===== src/rtl/next_pc_unit.sv =====
// Next-PC generator for the 12-bit program counter: run/halt sequencing,
// branch-target LUT, stall hold, sticky done and a saturating run-cycle counter.
//
// state     | meaning
// ----------+--------------------------------------------------------------
// ST_IDLE   | waiting for start to drop; pc_next = 0, LUT writable
// ST_RUN    | program executing; pc_next chosen by stall/halt/branch/+1
// ST_HALT   | halt opcode seen; pc_next = pc_cur, done = 1, counter frozen
module next_pc_unit #(
  parameter int PC_W      = 12,
  parameter int LUT_IDX_W = 5,
  parameter int CNT_W     = 16
) (
  input  logic                 clk,
  input  logic                 reset_n,
  input  logic                 start,
  input  logic [PC_W-1:0]      pc_cur,
  input  logic                 stall,
  input  logic                 halt_insn,
  input  logic                 br_taken,
  input  logic                 br_rel,
  input  logic [LUT_IDX_W-1:0] br_idx,
  input  logic                 lut_we,
  input  logic [LUT_IDX_W-1:0] lut_waddr,
  input  logic [PC_W-1:0]      lut_wdata,
  output logic [PC_W-1:0]      pc_next,
  output logic                 running,
  output logic                 done,
  output logic [CNT_W-1:0]     cycle_cnt
);

  localparam int LUT_N = 1 << LUT_IDX_W;

  localparam logic [1:0] ST_IDLE = 2'd0;
  localparam logic [1:0] ST_RUN  = 2'd1;
  localparam logic [1:0] ST_HALT = 2'd2;

  logic [1:0]      state;
  logic [1:0]      state_nxt;
  logic [PC_W-1:0] lut_mem [LUT_N];
  logic [PC_W-1:0] lut_rd;

  assign lut_rd  = lut_mem[br_idx];
  assign running = (state == ST_RUN);
  assign done    = (state == ST_HALT);

  always_comb begin
    state_nxt = state;
    if (start) begin
      state_nxt = ST_IDLE;
    end else begin
      case (state)
        ST_IDLE: state_nxt = ST_RUN;
        ST_RUN:  if (!stall && halt_insn) state_nxt = ST_HALT;
        ST_HALT: state_nxt = ST_HALT;
        default: state_nxt = ST_IDLE;
      endcase
    end
  end

  always_ff @(posedge clk or negedge reset_n) begin
    if (!reset_n) state <= ST_IDLE;
    else          state <= state_nxt;
  end

  // Counts every RUN edge, stalled and halting cycles included; sticks at all-ones.
  always_ff @(posedge clk or negedge reset_n) begin
    if (!reset_n) begin
      cycle_cnt <= '0;
    end else if (start) begin
      cycle_cnt <= '0;
    end else if (state == ST_RUN && cycle_cnt != {CNT_W{1'b1}}) begin
      cycle_cnt <= cycle_cnt + CNT_W'(1);
    end
  end

  // Writes depend only on the current state, so a table can be loaded while start holds IDLE.
  always_ff @(posedge clk or negedge reset_n) begin
    if (!reset_n) begin
      for (int i = 0; i < LUT_N; i++) lut_mem[i] <= '0;
    end else if (state == ST_IDLE && lut_we) begin
      lut_mem[lut_waddr] <= lut_wdata;
    end
  end

  always_comb begin
    pc_next = '0;
    case (state)
      ST_RUN: begin
        if (stall || halt_insn) pc_next = pc_cur;
        else if (br_taken)      pc_next = br_rel ? (pc_cur + lut_rd) : lut_rd;
        else                    pc_next = pc_cur + PC_W'(1);
      end
      ST_HALT: pc_next = pc_cur;
      default: pc_next = '0;
    endcase
  end

endmodule


===== config.mk =====
export PLATFORM = asap7
export DESIGN_NAME = next_pc_unit
export DESIGN_NICKNAME = d
export VERILOG_FILES = /design/src/rtl/next_pc_unit.sv
export SDC_FILE = /design/constraint.sdc
export NUM_CORES = 1
export LEC_CHECK = 0
export BUFFER_PORTS_ARGS = -buffer_cell BUFx2_ASAP7_75t_R
export CAP_MARGIN = 20
export CORE_MARGIN = 1
export CORE_UTILIZATION = 30
export CORNER = TC
export DETAILED_ROUTE_END_ITERATION = 8
export MAX_ROUTING_LAYER = M5
export PLACE_DENSITY = 0.43
export REMOVE_ABC_BUFFERS = 1
export SYNTH_ARGS = -nofsm -noshare
export SYNTH_HDL_FRONTEND = slang
export SYNTH_SLANG_ARGS = --single-unit

===== constraint.sdc =====
# times in ps, capacitances in fF
create_clock -name clk -period 1198 [get_ports clk]
set_clock_uncertainty 20 [all_clocks]
set_input_delay 0 -clock clk [delete_from_list [all_inputs] [get_ports clk]]
set_output_delay 0 -clock clk [all_outputs]
set_load 2 [all_outputs]

==> out/results.tsv <==
stage	metric	value	unit
run_status	status	complete, but fails checks	
run_status	failing checks	negative hold slack	
synth	top cell type by total area after synthesis	DFFASRHQNx1	
detailed_routing	Routed M4 length	534	um
synth	Syn Area/Cell	0.138	um^2
critical_path	worst reg-to-reg path cell count	11	
clock_network	TritonCTS Buffers	25	
placement	DP HPWL	5400	um
synth	cell area after synthesis	330	um^2
sta	# setup viols final	0	
synth	Syn Inst Count	2395	
pwr	Leak Pwr	232	nW
sta	maximum clock frequency	1340	MHz
global_route	first-pass GRT wire length	13100	um
critical_path	internal reg-to-reg setup slack	688	ps
detailed_routing	vias per cell	7.48	
clock_network	Worst-Skew Late Latency	98	ps
synth	largest cells by area after synthesis	DFFASRHQNx1 46%, AO21x1 10%, NOR2x1 8.6%	
synth	sequential area share after synthesis	46.2	%
sta	TNS Setup	0	ps
synth	#FFs+latches synth	402	
die	die outline height	35.2	um
detailed_routing	first-pass detailed-route iteration total	4	
die	IO Count	72	
critical_path	Worst EP required	1178	ps
placement	gpl congestion	0.607	
pwr	peak supply drop	1.16	mV
synth	most frequent cell after synthesis	DFFASRHQNx1	
detailed_routing	DR WL/cell	2.89	um
critical_path	critical path endpoint category	output port	
die	Core Box Area	1090	um^2
global_route	vias in the first global route	20500	
synth	most frequent cells after synthesis	402 x DFFASRHQNx1, 381 x AO21x1, 325 x NOR2x1, 266 x NAND2x1, 215 x INVx1	
synth	Unique masters post-synth	38	
sta	Worst Tran Pin Value	268	ps
detailed_routing	WL M3	4420	um
die	Die Wd	35.2	um
sta	final worst-path cycle share	62.4	%
finish	design area	363	um^2
die	Initial Util	30.2	%
synth	asr flop ratio synth	100	%
min_path	HP Class	input port to asynchronous set/reset pin	
clock_network	CTS root buffer	BUFx8	
critical_path	worst r2r src	cycle_cnt[1]	
global_route	largest net degree at the start of global routing	105	
synth	ys flop type	DFFASRHQNx1	
pwr	pwr dens	3210	nW/um^2
finish	ANT cells	0	
sta	max_slew headroom	16.3	%
clock_network	clk sinks	402	
critical_path	Setup CP Type	input port to output port	
finish	area added between synthesis and finish	10.1	%
critical_path	Critical Path AT	727	ps
placement	Placement Cell Area	347	um^2
critical_path	maximum fanout along the worst path	37	
die	die area	1240	um^2
die	FP Rows	122	
global_route	Total Routing Usage GR	11.2	%
synth	number of synthesis warnings	1	
job	Max Cap Viol	0	
detailed_routing	via count	23300	
finish	# nets final	2839	
detailed_routing	Routed Wire Length	9030	um
detailed_routing	DR DRC count	0	
sta	Fin. Hold Viols	3	
synth	top cell type's share of synthesized area	46.2	%
detailed_routing	DRT antenna net count	0	
global_route	grt total ovfl	0	
sta	minimum clock period	747	ps
placement	IO Port Bufs	71	
clock_network	Clock transition at path regs	17	ps
sta	Max Slew Vio Count	0	
clock_network	CTS tree	done	
detailed_routing	1st-iter DRT viols	537	
critical_path	worst r2r dst	cycle_cnt[11]	
finish	fraction of layout cells with a size suffix above 1	21.2	%
detailed_routing	M2 WL	3970	um
sta	RSZ-0062 raised after global routing	false	
critical_path	critical path startpoint category	input port	
clock_network	postcts setup bufs	0	
clock_network	Max H-tree Level	1	
sta	hold_ws	-3.22	ps
clock_network	clock buffer depth	3	
-- worst max path at each step --
stage,start,endpoint,slack [ps],depth (start not counted)
2_1_floorplan,br_idx[0],pc_next[8],597,16
3_3_place_gp,br_idx[0],pc_next[8],458,19
3_5_place_dp,br_idx[0],pc_next[8],454,19
4_1_cts,br_idx[0],pc_next[8],455,19
5_1_grt,br_idx[0],pc_next[8],421,19
6_report,br_idx[0],pc_next[8],451,19
-- state kept, by name (all words and copies together), names as in the netlist --
register / cells
cycle_cnt: 16
state: 2
lut_mem: 384
-- per-layer routing --
layer  vias to the layer above  global-route usage (%)  share of wire (%)
M6                           0                       -                  0
M3                         979                    17.7                 49
M7                           -                       -                  0
M2                       13900                    21.9                 44
M4                          62                    1.34                5.9
M5                           0                   0.735                1.1
M1                        8359                       -                  -
-- critical path, stage by stage --
cell,delay [ps]
BUFx2,47
INVx2,59
BUFx3,60
OA211x2,67
OR3x1,29
AO33x2,45
AO221x1,41
INVx1,24
FAx1,41
AND2x2,33
OA211x2,31
AO211x2,29
AO221x1,39
XNOR2x1,24
AND2x2,20
OR3x1,28
OA211x2,35
AO21x1,22
BUFx2,22
-- metrics by stage --
step / instances / util, % / hold slack, ps / setup WS [ps] / total power [mW]
after detailed placement: 2989 / 31.8 / 0.0361 / 454 / 0.847
final: 3119 / 33.3 / -3.22 / 451 / 1.16
after CTS: 3119 / 33.3 / 1.21 / 455 / 1.17
after global routing: 3119 / 33.3 / 3.95 / 421 / 1.21
after floorplan: 2592 / - / -41.2 / 597 / 0.782
after global placement: 2989 / 31.8 / -0.740 / 458 / 0.846
-- logic make-up (layout without fill, tap and decap cells) --
logic type | after synthesis | after routing | share of synthesized area, %
adders and majority gates | 8 | 8 | 0.340
xor gates and xnor gates | 36 | 36 | 1.79
other | 1 | 402 | 0.0133
AOI/OAI and AO/OA | 701 | 701 | 21.5
buffers and inverters | 420 | 437 | 8.06
and+or+nand+nor | 827 | 827 | 22.1
DFF | 402 | 402 | 46.2
-- layout by cell type, fill, tap and decap left out, types with 2 or more instances in the layout --
| cell type | instances |
|---|---|
| OR3x1 | 87 |
| AOI211x1 | 2 |
| OAI21x1 | 8 |
| OA211x2 | 176 |
| BUFx6f | 5 |
| BUFx3 | 15 |
| MAJx2 | 7 |
| AND3x1 | 67 |
| AO21x1 | 381 |
| BUFx16f | 22 |
| XOR2x2 | 4 |
| AO33x2 | 20 |
| NOR2x1 | 325 |
| AND2x2 | 40 |
| INVx4 | 4 |
| BUFx8 | 11 |
| NAND2x1 | 266 |
| OA21x2 | 83 |
| BUFx10 | 5 |
| INVx3 | 2 |
| XNOR2x1 | 9 |
| XNOR2x2 | 23 |
| AO221x1 | 8 |
| OR5x1 | 5 |
| DFFASRHQNx1 | 402 |
| AOI21x1 | 7 |
| AO32x1 | 3 |
| TIEHIx1 | 402 |
| AO22x1 | 7 |
| AND4x1 | 8 |
| BUFx2 | 157 |
| OA22x2 | 2 |
| OR2x2 | 16 |
| OR4x1 | 13 |
| INVx1 | 214 |
-- power breakdown --
group | leakage [nW] | switching (mW) | internal [mW]
Combinational | 142 | 0.142 | 0.169
Clock | 15.4 | 0.148 | 0.169
Sequential | 75.2 | 0.0641 | 0.472
-- layout make-up --
type / count / area, um^2
sequential: 402 / 152
inverter: 216 / 9.51
tie: 402 / 17.6
multi-input combinational: 1572 / 151
tap: 306 / 8.92
clock inverter: 6 / 0.554
fill: 5288 / 727
timing repair buffer: 177 / 13.9
clock buffer: 38 / 9.59
-- timing repair --
item,4_1_cts,5_1_grt
setup endpoints to repair,0,0
hold endpoints to repair,588,0
hold buffers,86,0
Power figures use the tool's default switching activity.
